Note: the PDK is modified. The flow below ran on IHP SG13G2 with a modified .lib file, in which the cells' delays, pin capacitances and power were randomly rescaled. The results are therefore not those of the original IHP SG13G2. The other PDK files (.lef, .gds, wire RC) are unchanged.

File: src/rtl/mem_arbiter_pkg.sv
// Shared constants for the two-port memory arbiter: ownership state encoding,
// port indices and the round-robin tie-break helper.
package mem_arbiter_pkg;

    typedef enum logic [1:0] {
        ST_IDLE = 2'd0,
        ST_OWN0 = 2'd1,
        ST_OWN1 = 2'd2
    } arb_state_e;

    localparam logic PORT0 = 1'b0;
    localparam logic PORT1 = 1'b1;

    // On a tie the port that did not win last time gets the slot.
    function automatic logic rr_pick(input logic last_winner);
        return ~last_winner;
    endfunction

endpackage

File: src/rtl/mem_arbiter.sv
// Two-port arbiter in front of a single-port synchronous memory.
// Port 0 (CPU) and port 1 (DMA/debug) compete per cycle; a port holding lock
// keeps ownership for up to MAX_BURST consecutive grants, after which the
// other port gets a turn. Read data comes back one cycle after the grant and
// is steered to the requesting port by rvalid0/rvalid1.
//
// state   | meaning
// --------+-------------------------------------------------------------
// IDLE    | nobody owns the memory; round-robin on a tie
// OWN0    | port 0 holds a lock; it wins whenever req0 is high
// OWN1    | port 1 holds a lock; it wins whenever req1 is high
module mem_arbiter
    import mem_arbiter_pkg::*;
#(
    parameter int unsigned ADDR_W    = 8,
    parameter int unsigned DATA_W    = 32,
    parameter int unsigned MAX_BURST = 4
) (
    input  logic              clk,
    input  logic              rst_n,

    input  logic              req0,
    input  logic              lock0,
    input  logic              we0,
    input  logic [ADDR_W-1:0] addr0,
    input  logic [DATA_W-1:0] wdata0,

    input  logic              req1,
    input  logic              lock1,
    input  logic              we1,
    input  logic [ADDR_W-1:0] addr1,
    input  logic [DATA_W-1:0] wdata1,

    output logic              gnt0,
    output logic              gnt1,
    output logic              rvalid0,
    output logic              rvalid1,
    output logic [DATA_W-1:0] rdata,

    output logic              mem_en,
    output logic              mem_we,
    output logic [ADDR_W-1:0] mem_addr,
    output logic [DATA_W-1:0] mem_wdata,
    input  logic [DATA_W-1:0] mem_rdata
);

    localparam int unsigned      CNT_W     = $clog2(MAX_BURST + 1);
    localparam logic [CNT_W-1:0] BURST_LIM = CNT_W'(MAX_BURST);
    localparam logic [CNT_W-1:0] CNT_ONE   = CNT_W'(1);

    arb_state_e       state_q, state_d;
    logic [CNT_W-1:0] cnt_q, cnt_d, cnt_upd;
    logic             last_q, last_d;
    logic             rvalid0_q, rvalid0_d;
    logic             rvalid1_q, rvalid1_d;

    logic             win_any;
    logic             win_port;
    logic             own_hit;
    logic             win_lock;
    logic             win_we;

    // Winner selection: a live owner beats everything, otherwise single
    // requester or round-robin. Reset forces no grant so nothing reaches the
    // memory while rst_n is low.
    always_comb begin
        win_any  = 1'b0;
        win_port = PORT0;
        own_hit  = 1'b0;
        if (state_q == ST_OWN0 && req0) begin
            win_any  = 1'b1;
            win_port = PORT0;
            own_hit  = 1'b1;
        end else if (state_q == ST_OWN1 && req1) begin
            win_any  = 1'b1;
            win_port = PORT1;
            own_hit  = 1'b1;
        end else if (req0 && req1) begin
            win_any  = 1'b1;
            win_port = rr_pick(last_q);
        end else if (req0) begin
            win_any  = 1'b1;
            win_port = PORT0;
        end else if (req1) begin
            win_any  = 1'b1;
            win_port = PORT1;
        end
        if (!rst_n) begin
            win_any = 1'b0;
            own_hit = 1'b0;
        end
        win_lock = (win_port == PORT1) ? lock1 : lock0;
        win_we   = (win_port == PORT1) ? we1   : we0;
    end

    // Grant strobes and memory command, zeroed when there is no winner.
    always_comb begin
        gnt0      = win_any && (win_port == PORT0);
        gnt1      = win_any && (win_port == PORT1);
        mem_en    = win_any;
        mem_we    = win_any && win_we;
        mem_addr  = '0;
        mem_wdata = '0;
        if (win_any) begin
            mem_addr  = (win_port == PORT1) ? addr1  : addr0;
            mem_wdata = (win_port == PORT1) ? wdata1 : wdata0;
        end
    end

    // Next ownership, burst count, last winner and read-return flags.
    // A grant that did not come from a live owner starts a fresh burst at 1.
    always_comb begin
        state_d   = ST_IDLE;
        cnt_d     = '0;
        last_d    = last_q;
        rvalid0_d = 1'b0;
        rvalid1_d = 1'b0;
        cnt_upd   = own_hit ? (cnt_q + CNT_ONE) : CNT_ONE;
        if (win_any) begin
            last_d = win_port;
            if (win_lock && (cnt_upd < BURST_LIM)) begin
                state_d = (win_port == PORT1) ? ST_OWN1 : ST_OWN0;
                cnt_d   = cnt_upd;
            end
            rvalid0_d = !win_we && (win_port == PORT0);
            rvalid1_d = !win_we && (win_port == PORT1);
        end
    end

    // State registers; last winner resets to port 1 so port 0 wins the first tie.
    always_ff @(posedge clk or negedge rst_n) begin
        if (!rst_n) begin
            state_q   <= ST_IDLE;
            cnt_q     <= '0;
            last_q    <= PORT1;
            rvalid0_q <= 1'b0;
            rvalid1_q <= 1'b0;
        end else begin
            state_q   <= state_d;
            cnt_q     <= cnt_d;
            last_q    <= last_d;
            rvalid0_q <= rvalid0_d;
            rvalid1_q <= rvalid1_d;
        end
    end

    // Memory read data is shared; rvalid tells each port whether it is theirs.
    always_comb begin
        rvalid0 = rvalid0_q;
        rvalid1 = rvalid1_q;
        rdata   = mem_rdata;
    end

endmodule

File: config.mk
export PLATFORM = ihp-sg13g2
export DESIGN_NAME = mem_arbiter
export DESIGN_NICKNAME = d
export VERILOG_FILES = /design/src/rtl/mem_arbiter_pkg.sv /design/src/rtl/mem_arbiter.sv
export SDC_FILE = /design/constraint.sdc
export NUM_CORES = 1
export LEC_CHECK = 0
export ABC_AREA = 1
export BUFFER_PORTS_ARGS = -buffer_cell sg13g2_buf_2
export CAP_MARGIN = 20
export CELL_PAD_IN_SITES_DETAIL_PLACEMENT = 0
export CELL_PAD_IN_SITES_GLOBAL_PLACEMENT = 1
export CORE_UTILIZATION = 28
export DETAILED_ROUTE_END_ITERATION = 10
export GPL_TIMING_DRIVEN = 0
export LIB_FILES = /design/modified/sg13g2_stdcell_typ_1p20V_25C.lib
export PLACE_DENSITY = 0.93
export RECOVER_POWER = 50
export SYNTH_ARGS = -nofsm -noshare
export SYNTH_HDL_FRONTEND = slang
export SYNTH_SLANG_ARGS = --single-unit
export TNS_END_PERCENT = 100
File: constraint.sdc
create_clock -name clk -period 0.8 [get_ports clk]
set_input_delay 0.16 -clock clk [delete_from_list [all_inputs] [get_ports clk]]
set_output_delay 0.16 -clock clk [all_outputs]
set_load 0.02 [all_outputs]
File: ihp-sg13g2_excerpts/config.mk
# From ihp-sg13g2/config.mk (excerpt)
# The design's config.mk overrides what is set with ?=.
export DONT_USE_CELLS += \
sg13g2_lgcp_1 \
sg13g2_sighold \
sg13g2_slgcp_1 \
sg13g2_dfrbp_2
export IO_PLACER_V ?= Metal2
export IO_PLACER_H ?= Metal3
export CORE_MARGIN ?= 17.5
export PLACE_DENSITY ?= 0.65
export MIN_ROUTING_LAYER    ?= Metal2
export MAX_ROUTING_LAYER    ?= Metal5
File: ihp-sg13g2_excerpts/tech.lef
# From ihp-sg13g2/lef/sg13g2_tech.lef (excerpt)
LAYER Metal1
  TYPE ROUTING ;
  DIRECTION HORIZONTAL ;
  PITCH 0.42 ;
  WIDTH 0.16 ;
END Metal1
LAYER Metal2
  TYPE ROUTING ;
  DIRECTION VERTICAL ;
  PITCH 0.48 ;
  WIDTH 0.20 ;
END Metal2
LAYER Metal3
  TYPE ROUTING ;
  DIRECTION HORIZONTAL ;
  PITCH 0.42 ;
  WIDTH 0.20 ;
END Metal3
LAYER Metal4
  TYPE ROUTING ;
  DIRECTION VERTICAL ;
  PITCH 0.48 ;
  WIDTH 0.20 ;
END Metal4
LAYER Metal5
  TYPE ROUTING ;
  DIRECTION HORIZONTAL ;
  PITCH 0.42 ;
  WIDTH 0.20 ;
END Metal5
# From ihp-sg13g2/lef/sg13g2_stdcell.lef (excerpt)
SITE CoreSite
  CLASS CORE ;
  SIZE 0.48 BY 3.78 ;
END CoreSite
File: ihp-sg13g2_excerpts/setRC.tcl
# From ihp-sg13g2/setRC.tcl (excerpt)
# Resistance in kohm and capacitance in pF, per um of wire. Final timing uses extracted values instead.
set_layer_rc -layer Metal2 -resistance 2.53519E-03 -capacitance 1.69121E-04
set_layer_rc -layer Metal3 -resistance 1.54329E-03 -capacitance 1.82832E-04
set_layer_rc -layer Metal4 -resistance 6.31424E-04 -capacitance 1.66454E-04
set_layer_rc -layer Metal5 -resistance 6.84051E-04 -capacitance 8.57431E-05
set_wire_rc -signal -resistance 2.07259E-03 -capacitance 1.73072E-04
set_wire_rc -clock -resistance 2.48603E-03 -capacitance 1.44812E-04
File: ihp-sg13g2_excerpts/modified/cells.lib
/* Modified .lib (not the original IHP SG13G2 values) */
/* Excerpt of the modified library that the flow read. It holds, for a selection of cell families,
   the type with the most instances after synthesis (run 1). It also covers part of the worst setup
   path after synthesis (run 1). Delay tables are given for some arcs of that path, cut to the rows
   and columns near its slews and loads. The other tables are samples, cut to their first index
   points. Everything else is left out. */
/* /design/modified/sg13g2_stdcell_typ_1p20V_25C.lib (modified) */
library (sg13g2_stdcell_typ_1p20V_25C) {
  delay_model : table_lookup;
  capacitive_load_unit (1,pf);
  leakage_power_unit : "1pW";
  time_unit : "1ns";
  voltage_unit : "1V";
  input_threshold_pct_fall : 50;
  input_threshold_pct_rise : 50;
  nom_voltage : 1.2;
  output_threshold_pct_fall : 50;
  output_threshold_pct_rise : 50;
  slew_lower_threshold_pct_fall : 20;
  slew_lower_threshold_pct_rise : 20;
  slew_upper_threshold_pct_fall : 80;
  slew_upper_threshold_pct_rise : 80;
  power_lut_template (POWER_7x7ds1) {
    variable_1 : input_transition_time;
    variable_2 : total_output_net_capacitance;
  }
  lu_table_template (TIMING_DELAY_7x7ds1) {
    variable_1 : input_net_transition;
    variable_2 : total_output_net_capacitance;
  }
  power_lut_template (passive_POWER_7x1ds1) {
    variable_1 : input_transition_time;
  }
  cell (sg13g2_buf_1) {
    area : 7.2576;
    cell_leakage_power : 95.9758;
    pin (X) {
      direction : "output";
      function : "A";
    }
    pin (A) {
      direction : "input";
      capacitance : 0.00174281;
    }
  }
  cell (sg13g2_buf_2) {
    area : 9.072;
    pin (X) {
      direction : "output";
      function : "A";
      timing () {
        related_pin : "A";
        timing_sense : positive_unate;
        timing_type : combinational;
        cell_fall (TIMING_DELAY_7x7ds1) {
          index_1 ("0.0186, 0.0966");
          index_2 ("0.001, 0.0468");
          values ( \
            "0.0366286, 0.0735408", \
            "0.0583972, 0.0960894" \
          );
        }
      }
    }
    pin (A) {
      direction : "input";
      capacitance : 0.00201683;
    }
  }
  cell (sg13g2_buf_8) {
    area : 23.5872;
    pin (X) {
      direction : "output";
      function : "A";
      timing () {
        related_pin : "A";
        timing_sense : positive_unate;
        timing_type : combinational;
        cell_fall (TIMING_DELAY_7x7ds1) {
          index_1 ("0.0186, 0.0966");
          index_2 ("0.001, 0.1872");
          values ( \
            "0.0378245, 0.0771504", \
            "0.0601188, 0.100171" \
          );
        }
      }
    }
    pin (A) {
      direction : "input";
      capacitance : 0.00659565;
    }
  }
  cell (sg13g2_dfrbpq_1) {
    area : 48.9888;
    cell_leakage_power : 433.939;
    pin (Q) {
      direction : "output";
      function : "IQ";
      timing () {
        related_pin : "CLK";
        timing_sense : non_unate;
        timing_type : rising_edge;
        cell_rise (TIMING_DELAY_7x7ds1) {
          index_1 ("0.0186, 0.0966, 0.174");
          index_2 ("0.001, 0.0234");
          values ( \
            "0.107855, 0.152874", \
            "0.133779, 0.179194", \
            "0.151491, 0.196822" \
          );
        }
      }
    }
    pin (CLK) {
      direction : "input";
      capacitance : 0.00276968;
      internal_power () {
        rise_power (passive_POWER_7x1ds1) {
          index_1 ("0.0186, 0.0966, 0.174");
          values ( \
            "0.017233, 0.0166304, 0.0166716" \
          );
        }
      }
    }
    pin (D) {
      direction : "input";
      capacitance : 0.00141962;
    }
    pin (RESET_B) {
      direction : "input";
      capacitance : 0.00508666;
    }
    ff (IQ,IQN) {
      clear : "RESET_B'";
      clocked_on : "CLK";
      next_state : "D";
    }
  }
  cell (sg13g2_inv_1) {
    area : 5.4432;
    cell_leakage_power : 54.8128;
    pin (Y) {
      direction : "output";
      function : "!(A)";
      timing () {
        related_pin : "A";
        timing_sense : negative_unate;
        timing_type : combinational;
        cell_rise (TIMING_DELAY_7x7ds1) {
          index_1 ("0.0186, 0.0966, 0.174");
          index_2 ("0.001, 0.0234, 0.039");
          values ( \
            "0.0191252, 0.0789541, 0.119167", \
            "0.0370451, 0.118462, 0.160278", \
            "0.0459971, 0.149758, 0.19645" \
          );
        }
      }
      internal_power () {
        related_pin : "A";
        rise_power (POWER_7x7ds1) {
          index_1 ("0.0186, 0.0966, 0.174");
          index_2 ("0.001, 0.0234");
          values ( \
            "0.00162466, 0.00208921", \
            "0.00162417, 0.00183061", \
            "0.0018205, 0.00177101" \
          );
        }
      }
    }
    pin (A) {
      direction : "input";
      capacitance : 0.00203589;
    }
  }
  cell (sg13g2_inv_2) {
    area : 7.2576;
    pin (Y) {
      direction : "output";
      function : "!(A)";
      timing () {
        related_pin : "A";
        timing_sense : negative_unate;
        timing_type : combinational;
        cell_fall (TIMING_DELAY_7x7ds1) {
          index_1 ("0.0186, 0.0966");
          index_2 ("0.001, 0.0468");
          values ( \
            "0.0160916, 0.0666502", \
            "0.0318228, 0.109042" \
          );
        }
      }
    }
    pin (A) {
      direction : "input";
      capacitance : 0.00402916;
    }
  }
  cell (sg13g2_nand2_1) {
    area : 7.2576;
    cell_leakage_power : 91.8075;
    pin (Y) {
      direction : "output";
      function : "!(A*B)";
      timing () {
        related_pin : "A";
        timing_sense : negative_unate;
        timing_type : combinational;
        cell_rise (TIMING_DELAY_7x7ds1) {
          index_1 ("0.0186, 0.0966, 0.174");
          index_2 ("0.001, 0.0234");
          values ( \
            "0.0170385, 0.0651452", \
            "0.0327792, 0.0971347", \
            "0.0406345, 0.122481" \
          );
        }
      }
    }
    pin (A) {
      direction : "input";
      capacitance : 0.00303023;
    }
    pin (B) {
      direction : "input";
      capacitance : 0.00312703;
    }
  }
  cell (sg13g2_nor2_1) {
    area : 7.2576;
    cell_leakage_power : 44.7787;
    pin (Y) {
      direction : "output";
      function : "!(A+B)";
      timing () {
        related_pin : "B";
        timing_sense : negative_unate;
        timing_type : combinational;
        cell_fall (TIMING_DELAY_7x7ds1) {
          index_1 ("0.0186, 0.0966");
          index_2 ("0.001, 0.0234");
          values ( \
            "0.0125051, 0.0420321", \
            "0.024622, 0.0682752" \
          );
        }
      }
      internal_power () {
        related_pin : "B";
        rise_power (POWER_7x7ds1) {
          index_1 ("0.0186, 0.0966");
          index_2 ("0.001, 0.0234, 0.039");
          values ( \
            "0.00266232, 0.00316028, 0.00316326", \
            "0.00256289, 0.00285839, 0.00290072" \
          );
        }
      }
    }
    pin (A) {
      direction : "input";
      capacitance : 0.00255417;
    }
    pin (B) {
      direction : "input";
      capacitance : 0.00245201;
    }
  }
  cell (sg13g2_o21ai_1) {
    area : 9.072;
    cell_leakage_power : 113.976;
    pin (Y) {
      direction : "output";
      function : "!((A1+A2)*B1)";
      timing () {
        related_pin : "A1";
        timing_sense : negative_unate;
        timing_type : combinational;
        cell_rise (TIMING_DELAY_7x7ds1) {
          index_1 ("0.0186, 0.0966, 0.174");
          index_2 ("0.001, 0.0234, 0.039");
          values ( \
            "0.0474575, 0.158775, 0.234999", \
            "0.0676973, 0.181783, 0.258207", \
            "0.0808576, 0.201473, 0.278177" \
          );
        }
      }
    }
    pin (A1) {
      direction : "input";
      capacitance : 0.00306811;
    }
    pin (A2) {
      direction : "input";
      capacitance : 0.00303995;
    }
    pin (B1) {
      direction : "input";
      capacitance : 0.00292076;
    }
  }
  cell (sg13g2_xor2_1) {
    area : 14.5152;
    cell_leakage_power : 177.424;
    pin (X) {
      direction : "output";
      function : "(A^B)";
      timing () {
        related_pin : "A";
        timing_sense : non_unate;
        timing_type : combinational;
        cell_rise (TIMING_DELAY_7x7ds1) {
          index_1 ("0.0186, 0.0966, 0.174");
          index_2 ("0.001, 0.0234, 0.039");
          values ( \
            "0.0364102, 0.118214, 0.17424", \
            "0.0541506, 0.138736, 0.194945", \
            "0.065007, 0.156011, 0.21269" \
          );
        }
      }
    }
    pin (A) {
      direction : "input";
      capacitance : 0.00511329;
    }
    pin (B) {
      direction : "input";
      capacitance : 0.00457069;
    }
  }
}
# results with the modified .lib
# Word-level counts from Yosys, hierarchy flattened
# Cells that the tools add are included.
totals:
  out_inout_bits: 78
  word_cells: 48
  ff_bits: 8
  input_bits: 120
classes:
  add_sub_neg: 1
  magnitude_cmp: 1
  reduce_logical: 10
  mux: 27
  n_eq_ne: 2
  bitwise: 2
ops:
  columns: ["operator", "n"]
  rows:
  - ["$mux W32", 2]
  - ["$mux W1", 17]
  - ["$mux W8", 2]
  - ["$logic_and A1 B1 Y1", 9]
  - ["$mux W3", 3]
  - ["$mux W2", 3]
  - ["$add A3 B1 Y3 const B", 1]
  - ["$lt A3 B3 Y1 const B", 1]
  - ["$eq A2 B1 Y1 const B", 1]
  - ["$eq A2 B2 Y1 const B", 1]
  - ["$not A1 Y1", 2]
  - ["$logic_not A1 Y1", 1]

# Depth between registers and ports, before layout
# Gate-level depths: netlist (run 1).
logic_depth:
  word_depth: 10
  depth_mapped: 10
  mapped_depth_nobuf: 8

# Worst setup path before layout (run 1)
# Ideal clock, no wire load.
synth_path:
  path_type: "input to output"
  from: "in rst_n"
  to: "out mem_addr[3]"
  t_arrival_ns: 0.533
  n_path_buf: 2
  stages: 8
  required_time_ns: 0.640
  path_slack_ns: 0.107
  cell_sequence: "inv_4 nor2_2 inv_2 buf_8 buf_2 nor3_2 nor2_1 inv_1"
synth_via:
  elab_chain_len: 2
synth_lines:
  columns: ["element", "line", "rtl"]
  rows:
  - ["start, declared", "mem_arbiter.sv:20", "input logic rst_n,"]
  - ["$mux W1", "mem_arbiter.sv:88", "if (!rst_n) begin"]
  - ["named net mem_en", "mem_arbiter.sv:40", "output logic mem_en,"]
  - ["$mux W8", "mem_arbiter.sv:104", "if (win_any) begin"]
  - ["end, declared", "mem_arbiter.sv:42", "output logic [ADDR_W-1:0] mem_addr,"]
# The timed path passes the listed nets, and every way through them passes these cells.

# Final worst setup path (run 1)
layout_path:
  from: "reg state_q[0]"
  to: "out mem_wdata[25]"
layout_via:
  elab_chain_len: 6
  elab_cells_between_ends: 11
  cone_classes: "eq/ne (2); mux (7); reduce/logical (2)"
layout_lines:
  columns: ["element", "line", "rtl"]
  rows:
  - ["start, declared", "mem_arbiter.sv:51", "arb_state_e state_q, state_d;"]
  - ["start signal, assigned", "mem_arbiter.sv:139", "state_q <= state_d;"]
  - ["$eq A2 B2 Y1", "mem_arbiter.sv:74", "end else if (state_q == ST_OWN1 && req1) begin"]
  - ["$logic_and A1 B1 Y1", "mem_arbiter.sv:74", null]
  - ["$mux W1", "mem_arbiter.sv:74", null]
  - ["$mux W1", "mem_arbiter.sv:70", "if (state_q == ST_OWN0 && req0) begin"]
  - ["$mux W32 / $mux W1 (equally long branches)", "mem_arbiter.sv:106, mem_arbiter.sv:88", null]
  - ["$mux W32 (*)", "mem_arbiter.sv:104", null]
  - ["end, declared", "mem_arbiter.sv:43", "output logic [DATA_W-1:0] mem_wdata,"]
# Every way passes the cells marked *; elsewhere a longest branch is shown, timed or not.

# Cells and area after synthesis (run 1), for the excerpt's cell types
synth_cells_by_type:
  columns: ["cell", "n", "total_area_um2"]
  rows:
  - ["inv_1", 107, 582.4]
  - ["nor2_1", 50, 362.9]
  - ["buf_1", 34, 246.8]
  - ["inv_2", 24, 174.2]
  - ["buf_2", 10, 90.7]
  - ["dfrbpq_1", 7, 342.9]
  - ["buf_8", 6, 141.5]
  - ["nand2_1", 4, 29.0]
  - ["xor2_1", 1, 14.5]
  - ["o21ai_1", 1, 9.1]
  - ["other types (10)", 103, 1431.6]
  - ["total", 347, 3425.6]

# Worst setup path after synthesis (run 1), arc by arc
# Ideal clock, no wire load.
synth_path_start:
  path_type: "input to output"
  input_arrival_ns: 0.1600
synth_arcs:
  columns: ["cell", "pins", "edge_in_out", "in_slew_ns", "fanout", "load_cap_pF", "arc_delay_ns"]
  rows:
  - ["inv_4", "A->Y", "rise->fall", 0.0000, 3, 0.0100, 0.0161]
  - ["nor2_2", "A->Y", "fall->rise", 0.0103, 4, 0.0336, 0.0755]
  - ["inv_2", "A->Y", "rise->fall", 0.0875, 3, 0.0104, 0.0453]
  - ["buf_8", "A->X", "fall->fall", 0.0314, 10, 0.0349, 0.0487]
  - ["buf_2", "A->X", "fall->fall", 0.0174, 10, 0.0300, 0.0597]
  - ["nor3_2", "B->Y", "fall->rise", 0.0346, 1, 0.0025, 0.0436]
  - ["nor2_1", "B->Y", "rise->fall", 0.0310, 1, 0.0020, 0.0158]
  - ["inv_1", "A->Y", "fall->rise", 0.0148, 1, 0.0200, 0.0681]
synth_capture:
  t_arrival_ns: 0.5328
  required_time_ns: 0.6400
  path_slack_ns: 0.1072

# results with the modified .lib
==> results of run 1 <==
layer usage:
layer | share of wire, % | GRT usage [%] | vias to the layer above | routed length [µm]
Metal1 | - | - | 1428 | -
Metal2 | 62 | 21.7 | 1157 | 8390
Metal5 | 0 | 0 | - | 0
Metal4 | 1.1 | 0 | 0 | 155
Metal3 | 37 | 11.1 | 43 | 5090
state kept, by name, summed over array words and instances (netlist names):
signal,cells
cnt_q,2
rvalid1,1
rvalid0,1
last_q,1
state_q,2
how the worst max path moves through the flow:
stage | slack (ns) | endpoint | startpoint
global route | -0.09 | mem_wdata[17] | state_q[0]
finish | -0.05 | mem_wdata[25] | state_q[0]
floorplan | 0.11 | mem_addr[3] | rst_n
detailed placement | -0.25 | mem_wdata[10] | rst_n
global placement | -0.03 | mem_wdata[30] | rst_n
CTS | -0.02 | mem_wdata[11] | state_q[0]
worst reg2reg max path, stage by stage, from the launching register on:
cell and delay (ns):
sg13g2_dfrbpq_1 0.12, sg13g2_inv_2 0.03, sg13g2_nor2b_2 0.06, sg13g2_buf_1 0.04
sg13g2_buf_1 0.03, sg13g2_buf_1 0.04, sg13g2_buf_1 0.04, sg13g2_buf_1 0.03
sg13g2_buf_1 0.04, sg13g2_buf_1 0.04, sg13g2_buf_1 0.04, sg13g2_nor2_2 0.02
sg13g2_nor3_2 0.10, sg13g2_nor3_1 0.04
cells by family (layout without fill, tap and decap cells):
family | count (synthesis) | in the layout | share of synthesized area [%]
compound gates | 1 | 1 | 0.265
xor+xnor | 1 | 1 | 0.424
buf+inv | 186 | 401 | 38.1
flops | 7 | 7 | 10.0
simple gates | 152 | 152 | 51.2
cells in the mapped netlist, drive strengths merged:
cell	number
nand2	5
buf	54
nor2	53
inv	132
o21ai	1
nor2b	5
nor4	41
nor3	48
dfrbpq	7
xor2	1
metrics by stage:
| step | worst slack [ns] | power [mW] | std cells | utilization, % |
|---|---|---|---|---|
| finish | -0.0537 | 2.69 | 562 | 56.5 |
| global route | -0.0891 | 2.81 | 562 | 56.5 |
| CTS | -0.0193 | 2.50 | 555 | 52.4 |
| detailed placement | -0.251 | 1.91 | 533 | 43.6 |
| global placement | -0.0277 | 1.86 | 512 | 42.3 |
| floorplan | 0.107 | 1.44 | 347 | - |
timing repair:
| item | CTS | global route |
|---|---|---|
| setup endpoints to repair | 42 | 47 |
| endpoints found under the hold margin | 0 | 0 |
| pin swaps | 19 | 24 |
| resized for setup | 103 | 78 |
| setup buffers | 20 | 16 |
power breakdown:
group | internal, mW | switching [mW]
clock | 0.180 | 0.0901
combinational | 0.915 | 0.711
sequential | 0.783 | 0.00735
layout make-up:
cell class,instances,area [µm²],share of cell area [%]
buffer,48,450,6.85
multi-input combinational,154,2150,32.8
clock buffer,4,58.1,0.884
sequential,7,345,5.25
timing repair buffer,217,2770,42.2
inverter,132,795,12.1
==> metrics.txt, run 1 <==
# TYPE chip_impl_metric gauge
chip_impl_info{name="status",value="complete, but fails checks"} 1
chip_impl_info{name="violations_in_the_final_reports",value="setup timing"} 1
chip_impl_metric{name="yosys_register_bits",unit=""} 7
chip_impl_metric{name="timing.critical_path.depth",unit=""} 12
chip_impl_metric{name="ctsHoldBuffers",unit=""} 0
chip_impl_metric{name="timing.critical_path.buf_inv",unit=""} 7
chip_impl_metric{name="clkLatencyLatePin",unit="ns"} 0.09
chip_impl_info{name="hold_path.class",value="input port to flip-flop"} 1
chip_impl_info{name="timing.rr.start",value="state_q[0]"} 1
chip_impl_info{name="crit_type",value="flip-flop to primary output"} 1
chip_impl_metric{name="antenna_found_initial",unit=""} 0
chip_impl_metric{name="areaGrowthSynthToFinish",unit="%"} 91.8
chip_impl_metric{name="ys.warnings.count",unit=""} 1
chip_impl_metric{name="post_synth_instance_area",unit="µm²"} 3430
chip_impl_metric{name="yosysSeqAreaShare",unit="%"} 10.0
chip_impl_metric{name="vias",unit=""} 2628
chip_impl_info{name="clockRootBuffer",value="sg13g2_buf_4"} 1
chip_impl_metric{name="first_iter_violations",unit=""} 149
chip_impl_info{name="commonest_non_fill_non_tap_cells_in_the_layout",value="sg13g2_buf_2 (139), sg13g2_inv_1 (100), sg13g2_buf_1 (69)"} 1
chip_impl_info{name="setup.worst_path.end_class",value="primary output"} 1
chip_impl_metric{name="dieWidth",unit="µm"} 146
chip_impl_metric{name="grt_first_pass_wirelength",unit="mm"} 19.2
chip_impl_metric{name="pin_count_of_the_biggest_net_entering_global_routing",unit=""} 9
chip_impl_info{name="path_cells",value="inv_2 > nor2b_2 > nor2_2 > buf_2 > nor2b_2 > buf_8 > buf_16 > buf_1 > nor3_2 > nor2_1 > inv_1 > buf_2"} 1
chip_impl_info{name="timing.hold.worst.start",value="we0"} 1
chip_impl_metric{name="cellPowerDensity",unit="nW/µm²"} 409
chip_impl_metric{name="cts-buffers-inserted",unit=""} 3
chip_impl_metric{name="achievable-frequency",unit="MHz"} 1170
chip_impl_metric{name="setup_violations",unit=""} 38
chip_impl_metric{name="cts.sink_count",unit=""} 7
chip_impl_metric{name="overflow_after_grt",unit=""} 0
chip_impl_metric{name="synth.net_count",unit=""} 467
chip_impl_metric{name="leakagePower",unit="nW"} 271
chip_impl_metric{name="avgSynthCellArea",unit="µm²"} 9.87
chip_impl_metric{name="crit_path_max_incr_delay",unit="ns"} 0.12
chip_impl_info{name="rsz0062_at_grt",value="yes"} 1
chip_impl_metric{name="drt_drc_violations_left",unit=""} 0
chip_impl_metric{name="clock_tree.buffer_depth",unit=""} 2
chip_impl_metric{name="postRouteAntennaNets",unit=""} 0
chip_impl_metric{name="rr_worst_depth",unit=""} 13
chip_impl_metric{name="number_of_input_and_output_port_buffers_inserted",unit=""} 165
chip_impl_info{name="cell_type_with_the_highest_aggregate_area_in_the_netlist",value="sg13g2_inv_1"} 1
chip_impl_metric{name="finalHoldWorstSlack",unit="ns"} 0.136
chip_impl_metric{name="gp_congestion",unit=""} 0.641
chip_impl_metric{name="synth_cell_types",unit=""} 20
chip_impl_metric{name="postLayoutSetupSlackWorst",unit="ns"} -0.0537
chip_impl_metric{name="post_layout_instance_area",unit="µm²"} 6570
chip_impl_metric{name="detailedRoute.firstPassIterationCount",unit=""} 4
chip_impl_metric{name="irDropWorstVdd",unit="µV"} 21800
chip_impl_metric{name="die_span_y",unit="µm"} 146
chip_impl_metric{name="finalWirelength",unit="mm"} 13.6
chip_impl_metric{name="num_io_pins",unit=""} 198
chip_impl_metric{name="track_usage",unit="%"} 7.85
chip_impl_info{name="min_delay_worst_endpoint",value="rvalid0"} 1
chip_impl_metric{name="clock_period_minus_final_worst_setup_slack",unit="ns"} 0.854
chip_impl_metric{name="viasPerCell",unit=""} 4.68
chip_impl_info{name="cell_types_occupying_the_most_area_after_synthesis",value="sg13g2_inv_1 (17%), sg13g2_nor4_2 (13%), sg13g2_nor3_2 (11%)"} 1
chip_impl_metric{name="starting_density_of_the_core",unit="%"} 29.4
chip_impl_metric{name="critPathMaxFanout",unit=""} 4
chip_impl_metric{name="drv_slew",unit=""} 0
chip_impl_info{name="crit-reg2reg-capture",value="cnt_q[1]"} 1
chip_impl_info{name="cts_tree",value="built"} 1
chip_impl_metric{name="hold_viol",unit=""} 0
chip_impl_metric{name="timing.slew.headroom",unit="%"} 95.2
chip_impl_info{name="most_common_library_cell_in_the_layout_ignoring_fill_and_taps",value="sg13g2_buf_2"} 1
chip_impl_metric{name="first_global_vias",unit=""} 2735
chip_impl_metric{name="floorplan.rows",unit=""} 28
chip_impl_metric{name="r2r_slack",unit="ns"} 0.04
chip_impl_metric{name="fanout_violations",unit=""} 0
chip_impl_metric{name="final_nets",unit=""} 683
chip_impl_metric{name="clkTransAtPathRegs",unit="ns"} 0.02
chip_impl_metric{name="coreArea",unit="µm²"} 11600
chip_impl_metric{name="drive_above_1_share",unit="%"} 60.5
chip_impl_metric{name="floorplan_die_area",unit="µm²"} 21200
chip_impl_info{name="largest_delay_contributor_family_on_the_critical_path",value="buffers and inverters"} 1
chip_impl_metric{name="fillCellCount",unit=""} 718
chip_impl_metric{name="clock_skew",unit="ns"} 0.000658
chip_impl_metric{name="tapCellCount",unit=""} 0
chip_impl_metric{name="worst-endpoint-arrival",unit="ns"} 0.69
chip_impl_metric{name="cp.required",unit="ns"} 0.64
chip_impl_info{name="setup.worst_path.start_class",value="flip-flop"} 1
chip_impl_metric{name="hpwl",unit="mm"} 10.6
chip_impl_metric{name="total_negative_setup_slack",unit="ns"} -1.32
chip_impl_metric{name="antenna_cells",unit=""} 0
chip_impl_metric{name="max_cap_violations",unit=""} 0
chip_impl_metric{name="tightestPinTransition",unit="ns"} 0.121
chip_impl_metric{name="drt-wirelength-per-cell",unit="µm"} 24.3
chip_impl_metric{name="min_path_cells",unit=""} 2
chip_impl_metric{name="yosys.area.top_type_share",unit="%"} 17.0
chip_impl_metric{name="final.period_utilization",unit="%"} 107
chip_impl_metric{name="cell_count_after_synthesis",unit=""} 347
chip_impl_info{name="crit_path_top_delay_cell",value="sg13g2_dfrbpq_1"} 1
chip_impl_metric{name="htree_levels",unit=""} 1
chip_impl_metric{name="dpl-instance-area",unit="µm²"} 5070
Note: power is estimated with default switching activity, not from simulation.
==> run 2, diff against run 1 <==
--- a/config.mk
+++ b/config.mk
@@ -11,6 +11,7 @@
 export CELL_PAD_IN_SITES_DETAIL_PLACEMENT = 0
 export CELL_PAD_IN_SITES_GLOBAL_PLACEMENT = 1
 export CORE_UTILIZATION = 28
+export CTS_CLUSTER_DIAMETER = 40
 export DETAILED_ROUTE_END_ITERATION = 10
 export GPL_TIMING_DRIVEN = 0
 export LIB_FILES = /design/modified/sg13g2_stdcell_typ_1p20V_25C.lib
==> constraint.sdc (replaced) <==
create_clock -name clk -period 0.8 [get_ports clk]
set_input_delay 0.08 -clock clk [delete_from_list [all_inputs] [get_ports clk]]
set_output_delay 0.08 -clock clk [all_outputs]
set_load 0.02 [all_outputs]
# results with the modified .lib
==> run 2 against run 1 <==
- critical endpoint is now mem_wdata[10]
- clock power decreased by 3%
- largest cell class unchanged
- setup slack improved by 0.097 ns
- the flow now finishes without violations
- register-to-register slack improved by 0.17 ns
- first-iteration DRC count decreased by 30%
- critical path type unchanged
- global-route usage decreased by 0.54 points
- count of clock-buffer cells in the layout unchanged
- via count decreased by 6.3%
- hold slack got worse by 0.078 ns
- non-clock buffer count decreased by 14
- die area unchanged
==> metrics.txt, run 2 (synthesis gave the netlist of run 1 again) <==
# TYPE chip_impl_metric gauge
chip_impl_metric{name="tightestPinTransition",unit="ns"} 0.172
chip_impl_info{name="cts_tree",value="built"} 1
chip_impl_metric{name="total_negative_setup_slack",unit="ns"} 0
chip_impl_metric{name="critPathMaxFanout",unit=""} 8
chip_impl_metric{name="worst-endpoint-arrival",unit="ns"} 0.68
chip_impl_metric{name="post_layout_instance_area",unit="µm²"} 5460
chip_impl_metric{name="drive_above_1_share",unit="%"} 48.5
chip_impl_metric{name="coreArea",unit="µm²"} 11600
chip_impl_info{name="status",value="finished clean"} 1
chip_impl_info{name="rsz0062_at_grt",value="yes"} 1
chip_impl_metric{name="pin_count_of_the_biggest_net_entering_global_routing",unit=""} 9
chip_impl_metric{name="htree_levels",unit=""} 1
chip_impl_metric{name="fillCellCount",unit=""} 810
chip_impl_info{name="clockRootBuffer",value="sg13g2_buf_4"} 1
chip_impl_info{name="setup.worst_path.end_class",value="primary output"} 1
chip_impl_metric{name="irDropWorstVdd",unit="µV"} 12000
chip_impl_metric{name="postRouteAntennaNets",unit=""} 0
chip_impl_metric{name="drv_slew",unit=""} 0
chip_impl_metric{name="drt-wirelength-per-cell",unit="µm"} 22.3
chip_impl_metric{name="cp.required",unit="ns"} 0.72
chip_impl_info{name="hold_path.class",value="input port to flip-flop"} 1
chip_impl_metric{name="floorplan.rows",unit=""} 28
chip_impl_metric{name="leakagePower",unit="nW"} 294
chip_impl_metric{name="starting_density_of_the_core",unit="%"} 29.4
chip_impl_info{name="commonest_non_fill_non_tap_cells_in_the_layout",value="sg13g2_buf_2 (149), sg13g2_inv_1 (105), sg13g2_buf_1 (76)"} 1
chip_impl_metric{name="detailedRoute.firstPassIterationCount",unit=""} 4
chip_impl_metric{name="floorplan_die_area",unit="µm²"} 21200
chip_impl_metric{name="num_io_pins",unit=""} 198
chip_impl_metric{name="total_power",unit="mW"} 2.28
chip_impl_metric{name="gp_congestion",unit=""} 0.641
chip_impl_metric{name="first_global_vias",unit=""} 2611
chip_impl_metric{name="die_span_y",unit="µm"} 146
chip_impl_metric{name="worst_case_setup_slack_after_placement",unit="ns"} -0.0913
chip_impl_metric{name="antenna_found_initial",unit=""} 0
chip_impl_info{name="reg.largest.list",value="cnt_q (2), state_q (2)"} 1
chip_impl_metric{name="viasPerCell",unit=""} 4.49
chip_impl_metric{name="timing.slew.headroom",unit="%"} 93.2
chip_impl_info{name="most_common_library_cell_in_the_layout_ignoring_fill_and_taps",value="sg13g2_buf_2"} 1
chip_impl_metric{name="hold_viol",unit=""} 0
chip_impl_metric{name="layout.core_utilization",unit="%"} 46.9
chip_impl_metric{name="cts.sink_count",unit=""} 7
chip_impl_info{name="crit_type",value="flip-flop to primary output"} 1
chip_impl_metric{name="vias",unit=""} 2463
chip_impl_metric{name="achievable-frequency",unit="MHz"} 1320
chip_impl_metric{name="setup_violations",unit=""} 0
chip_impl_metric{name="max_cap_violations",unit=""} 0
chip_impl_metric{name="dieWidth",unit="µm"} 146
chip_impl_metric{name="tapCellCount",unit=""} 0
chip_impl_metric{name="finalNonFillerCells",unit=""} 548
chip_impl_metric{name="ctsHoldBuffers",unit=""} 0
chip_impl_metric{name="grt_first_pass_wirelength",unit="mm"} 17.9
chip_impl_metric{name="cellPowerDensity",unit="nW/µm²"} 417
chip_impl_metric{name="clkTransAtPathRegs",unit="ns"} 0.02
chip_impl_metric{name="overflow_after_grt",unit=""} 0
chip_impl_metric{name="finalWirelength",unit="mm"} 12.2
chip_impl_metric{name="dpl-instance-area",unit="µm²"} 5070
chip_impl_metric{name="hpwl",unit="mm"} 10.6
chip_impl_metric{name="clock_period_minus_final_worst_setup_slack",unit="ns"} 0.756
chip_impl_metric{name="track_usage",unit="%"} 7.31
chip_impl_metric{name="areaGrowthSynthToFinish",unit="%"} 59.3
chip_impl_metric{name="first_iter_violations",unit=""} 105
chip_impl_metric{name="drt_drc_violations_left",unit=""} 0
chip_impl_metric{name="final.period_utilization",unit="%"} 94.5
chip_impl_metric{name="finalHoldWorstSlack",unit="ns"} 0.0574
chip_impl_metric{name="clkLatencyLatePin",unit="ns"} 0.09
chip_impl_info{name="setup.worst_path.start_class",value="flip-flop"} 1
chip_impl_metric{name="clock_skew",unit="ns"} 0.000536
chip_impl_metric{name="fanout_violations",unit=""} 0
chip_impl_metric{name="clock_tree.buffer_depth",unit=""} 2
chip_impl_metric{name="final_nets",unit=""} 669
chip_impl_metric{name="antenna_cells",unit=""} 0
chip_impl_metric{name="cts-buffers-inserted",unit=""} 3
chip_impl_metric{name="number_of_input_and_output_port_buffers_inserted",unit=""} 165
chip_impl_metric{name="postLayoutSetupSlackWorst",unit="ns"} 0.0437
chip_impl_metric{name="placedCellCount",unit=""} 533
==> run 2: where the power goes <==
part / switching [mW] / internal, mW
Clock: 0.0830 / 0.180
Sequential: 0.00659 / 0.783
Combinational: 0.611 / 0.614
==> run 2: layout make-up <==
class | count | area [µm²] | share of cell area (%)
flip-flops and latches | 7 | 345 | 6.32
inverters | 132 | 771 | 14.1
plain buffers | 52 | 513 | 9.41
multi-input cells | 154 | 1860 | 34.0
repair buffers | 199 | 1910 | 35.0
clock buffers | 4 | 58.1 | 1.06
==> run 2: final timing paths <==
path                                       to  slack, ns  startpoint  depth (start not counted)
worst min register to register         last_q       0.21      last_q                          2
worst max register to register       cnt_q[1]       0.21  state_q[0]                          9
max in group asynchronous            cnt_q[1]       0.66       rst_n                          1
min in group asynchronous             rvalid1       0.13       rst_n                          1
worst min-delay path                  rvalid0       0.06         we0                          2
worst max-delay path            mem_wdata[10]       0.04  state_q[0]                         10
==> run 2: worst max-delay path, stage by stage (launching register included) <==
cell,delay [ns]
sg13g2_dfrbpq_1,0.12
sg13g2_inv_2,0.03
sg13g2_nor2b_2,0.06
sg13g2_nor2_2,0.03
sg13g2_buf_2,0.05
sg13g2_buf_1,0.07
sg13g2_buf_8,0.06
sg13g2_nor4_2,0.08
sg13g2_nor2_1,0.03
sg13g2_inv_2,0.03
sg13g2_buf_8,0.04
==> run 2: layer usage <==
layer   vias to the layer above  GRT usage (%)  wire length (µm)
Metal5                        -              0                 0
Metal4                        0              0               307
Metal3                       36           10.6              4780
Metal2                     1028           19.8              7150
Metal1                     1399              -                 -
==> run 2: what timing repair did <==
action                     4_1_cts  5_1_grt
resized for setup               13       43
setup buffers                    3       10
setup endpoints to repair       34       34
pin swaps                        2        3
==> run 3, diff against run 2 <==
==> constraint.sdc (replaced) <==
create_clock -name clk -period 0.94 [get_ports clk]
set_input_delay 0.094 -clock clk [delete_from_list [all_inputs] [get_ports clk]]
set_output_delay 0.094 -clock clk [all_outputs]
set_load 0.02 [all_outputs]
# results with the modified .lib
==> run 3 against run 2 <==
- cell count decreased by 2.0%
- first-iteration DRC count rose by 15%
- core utilization is 3.3 points lower
- combinational power shrank 25%
- design area fell by 7.1%
- hold slack better by 0.014 ns
- setup slack better by 0.034 ns
- clock power decreased by 14%
==> metrics.txt, run 3 (synthesis gave the netlist of run 1 again) <==
# TYPE chip_impl_metric gauge
chip_impl_info{name="status",value="finished clean"} 1
chip_impl_metric{name="route.metal4.wl",unit="µm"} 193
chip_impl_metric{name="p_int",unit="mW"} 1.25
chip_impl_metric{name="antenna_cells",unit=""} 0
chip_impl_info{name="path_cells",value="inv_2 > nor2b_2 > nor2_2 > nor2b_2 > buf_8 > buf_8 > buf_1 > nor3_2 > nor2_1 > inv_1 > buf_2"} 1
chip_impl_metric{name="power.sequential.fraction",unit="%"} 36.8
chip_impl_metric{name="vias",unit=""} 2449
chip_impl_info{name="commonest_non_fill_non_tap_cells_in_the_layout",value="sg13g2_buf_2 (144), sg13g2_inv_1 (108), sg13g2_buf_1 (86)"} 1
chip_impl_info{name="clockRootBuffer",value="sg13g2_buf_4"} 1
chip_impl_metric{name="num_io_pins",unit=""} 198
chip_impl_metric{name="crit_path_max_incr_delay",unit="ns"} 0.13
chip_impl_metric{name="antenna_found_initial",unit=""} 0
chip_impl_metric{name="wl_metal2",unit="mm"} 6.96
chip_impl_metric{name="pin_count_of_the_biggest_net_entering_global_routing",unit=""} 9
chip_impl_metric{name="final_nets",unit=""} 658
chip_impl_metric{name="starting_density_of_the_core",unit="%"} 29.4
chip_impl_metric{name="drive_above_1_share",unit="%"} 42.8
chip_impl_metric{name="first_iter_violations",unit=""} 121
chip_impl_metric{name="htree_levels",unit=""} 1
chip_impl_metric{name="fillCellCount",unit=""} 833
chip_impl_info{name="crit_path_top_delay_cell",value="sg13g2_dfrbpq_1"} 1
chip_impl_metric{name="setup_violations",unit=""} 0
chip_impl_info{name="cts_tree",value="built"} 1
chip_impl_metric{name="gp_congestion",unit=""} 0.641
chip_impl_metric{name="worst-endpoint-arrival",unit="ns"} 0.77
chip_impl_metric{name="pwr-share-comb",unit="%"} 50.8
chip_impl_info{name="hold_path.class",value="input port to flip-flop"} 1
chip_impl_metric{name="irDropWorstVdd",unit="µV"} 8320
chip_impl_metric{name="tapCellCount",unit=""} 0
chip_impl_metric{name="timing.slew.headroom",unit="%"} 93.3
chip_impl_info{name="largest_delay_contributor_family_on_the_critical_path",value="buffers and inverters"} 1
chip_impl_metric{name="critPathMaxFanout",unit=""} 8
chip_impl_metric{name="hpwl",unit="mm"} 10.6
chip_impl_metric{name="multi_input_comb_area",unit="µm²"} 1770
chip_impl_metric{name="clkLatencyLatePin",unit="ns"} 0.09
chip_impl_metric{name="timing.critical_path.buf_inv",unit=""} 6
chip_impl_metric{name="leakagePower",unit="nW"} 304
chip_impl_metric{name="postRouteAntennaNets",unit=""} 0
chip_impl_metric{name="clock_tree.buffer_depth",unit=""} 2
chip_impl_metric{name="floorplan_die_area",unit="µm²"} 21200
chip_impl_metric{name="total_negative_setup_slack",unit="ns"} 0
chip_impl_metric{name="drt_drc_violations_left",unit=""} 0
chip_impl_metric{name="cts.sink_count",unit=""} 7
chip_impl_metric{name="areaGrowthSynthToFinish",unit="%"} 48.0
chip_impl_metric{name="total_power",unit="mW"} 1.82
chip_impl_metric{name="tightestPinTransition",unit="ns"} 0.169
chip_impl_metric{name="cellPowerDensity",unit="nW/µm²"} 359
chip_impl_metric{name="fanout_violations",unit=""} 0
chip_impl_metric{name="p_switching",unit="µW"} 572
chip_impl_metric{name="die_span_y",unit="µm"} 146
chip_impl_metric{name="drt-wirelength-per-cell",unit="µm"} 22.3
chip_impl_info{name="setup.worst_path.end_class",value="primary output"} 1
chip_impl_metric{name="cts-buffers-inserted",unit=""} 3
chip_impl_info{name="setup.worst_path.start_class",value="flip-flop"} 1
chip_impl_metric{name="switching_portion_of_total_power",unit="%"} 31.4
chip_impl_metric{name="detailedRoute.firstPassIterationCount",unit=""} 4
chip_impl_info{name="most_common_library_cell_in_the_layout_ignoring_fill_and_taps",value="sg13g2_buf_2"} 1
chip_impl_info{name="reg.largest.list",value="cnt_q (2), state_q (2)"} 1
chip_impl_metric{name="achievable-frequency",unit="MHz"} 1160
chip_impl_metric{name="hold_viol",unit=""} 0
chip_impl_metric{name="number_of_input_and_output_port_buffers_inserted",unit=""} 165
chip_impl_metric{name="r2r_slack",unit="ns"} 0.34
chip_impl_metric{name="regArea",unit="µm²"} 343
chip_impl_metric{name="share_clk_of_total_power",unit="%"} 12.4
chip_impl_info{name="crit_type",value="flip-flop to primary output"} 1
chip_impl_metric{name="cp.required",unit="ns"} 0.85
chip_impl_metric{name="clock_period_minus_final_worst_setup_slack",unit="ns"} 0.862
chip_impl_metric{name="first_global_vias",unit=""} 2607
chip_impl_metric{name="grt_first_pass_wirelength",unit="mm"} 17.8
chip_impl_metric{name="clkTransAtPathRegs",unit="ns"} 0.02
chip_impl_metric{name="max_cap_violations",unit=""} 0
chip_impl_metric{name="clock_skew",unit="ns"} 0.000348
chip_impl_info{name="rsz0062_at_grt",value="no"} 1
chip_impl_metric{name="overflow_after_grt",unit=""} 0
chip_impl_metric{name="metal3_wirelength",unit="mm"} 4.80
chip_impl_metric{name="track_usage",unit="%"} 7.29
chip_impl_metric{name="finalWirelength",unit="mm"} 12.0
chip_impl_metric{name="floorplan.rows",unit=""} 28
chip_impl_metric{name="final.period_utilization",unit="%"} 91.7
chip_impl_metric{name="coreArea",unit="µm²"} 11600
chip_impl_metric{name="drv_slew",unit=""} 0
chip_impl_metric{name="dieWidth",unit="µm"} 146
chip_impl_metric{name="viasPerCell",unit=""} 4.56
-- run 3: per-layer routing --
metal	vias to the layer above	share of wire, %	GRT usage (%)
Metal2	1024	58	19.6
Metal1	1381	-	-
Metal4	0	1.6	0
Metal5	-	0	0
Metal3	44	40	10.7
-- run 3: cell type report --
class / instances / area share (%)
multi-input combinational: 154 / 35.0
timing repair buffer: 186 / 31.4
inverter: 132 / 15.1
sequential: 7 / 6.76
buffer: 54 / 10.6
clock buffer: 4 / 1.14
-- run 3: path summary, 6_finish.rpt --
path                               end        from  cells after the start
max                        mem_addr[0]  state_q[0]                     11
min                            rvalid0         we0                      2
max reg2reg                   cnt_q[1]  state_q[0]                      5
min reg2reg                     last_q      last_q                      2
max in group asynchronous     cnt_q[1]       rst_n                      1
min in group asynchronous      rvalid1       rst_n                      1
-- run 3: through the flow --
step / hold WS [ns] / instance area, µm² / util [%] / std cells / worst slack [ns]
global placement: 0.167 / 4920 / 42.3 / 512 / 0.244
floorplan: 0.129 / 3430 / - / 347 / 0.379
detailed placement: 0.168 / 5070 / 43.6 / 533 / 0.0207
finish: 0.0710 / 5070 / 43.6 / 537 / 0.0777
global route: 0.0702 / 5070 / 43.6 / 537 / 0.0116
CTS: 0.0711 / 5130 / 44.1 / 537 / 0.0175
-- run 3: what timing repair did --
action                                  4_1_cts  5_1_grt
setup buffers                                 0        0
endpoints found under the setup margin        0       33
hold buffers                                  0        0
gates resized for setup                       0        3
-- run 3: power by group through the flow --
stage / Sequential (mW) / Clock (mW) / Combinational [mW]
floorplan: 0.675 / 0 / 0.554
global placement: 0.674 / 0 / 0.911
detailed placement: 0.674 / 0 / 0.950
CTS: 0.670 / 0.226 / 0.953
global route: 0.672 / 0.242 / 1.02
finish: 0.670 / 0.225 / 0.925
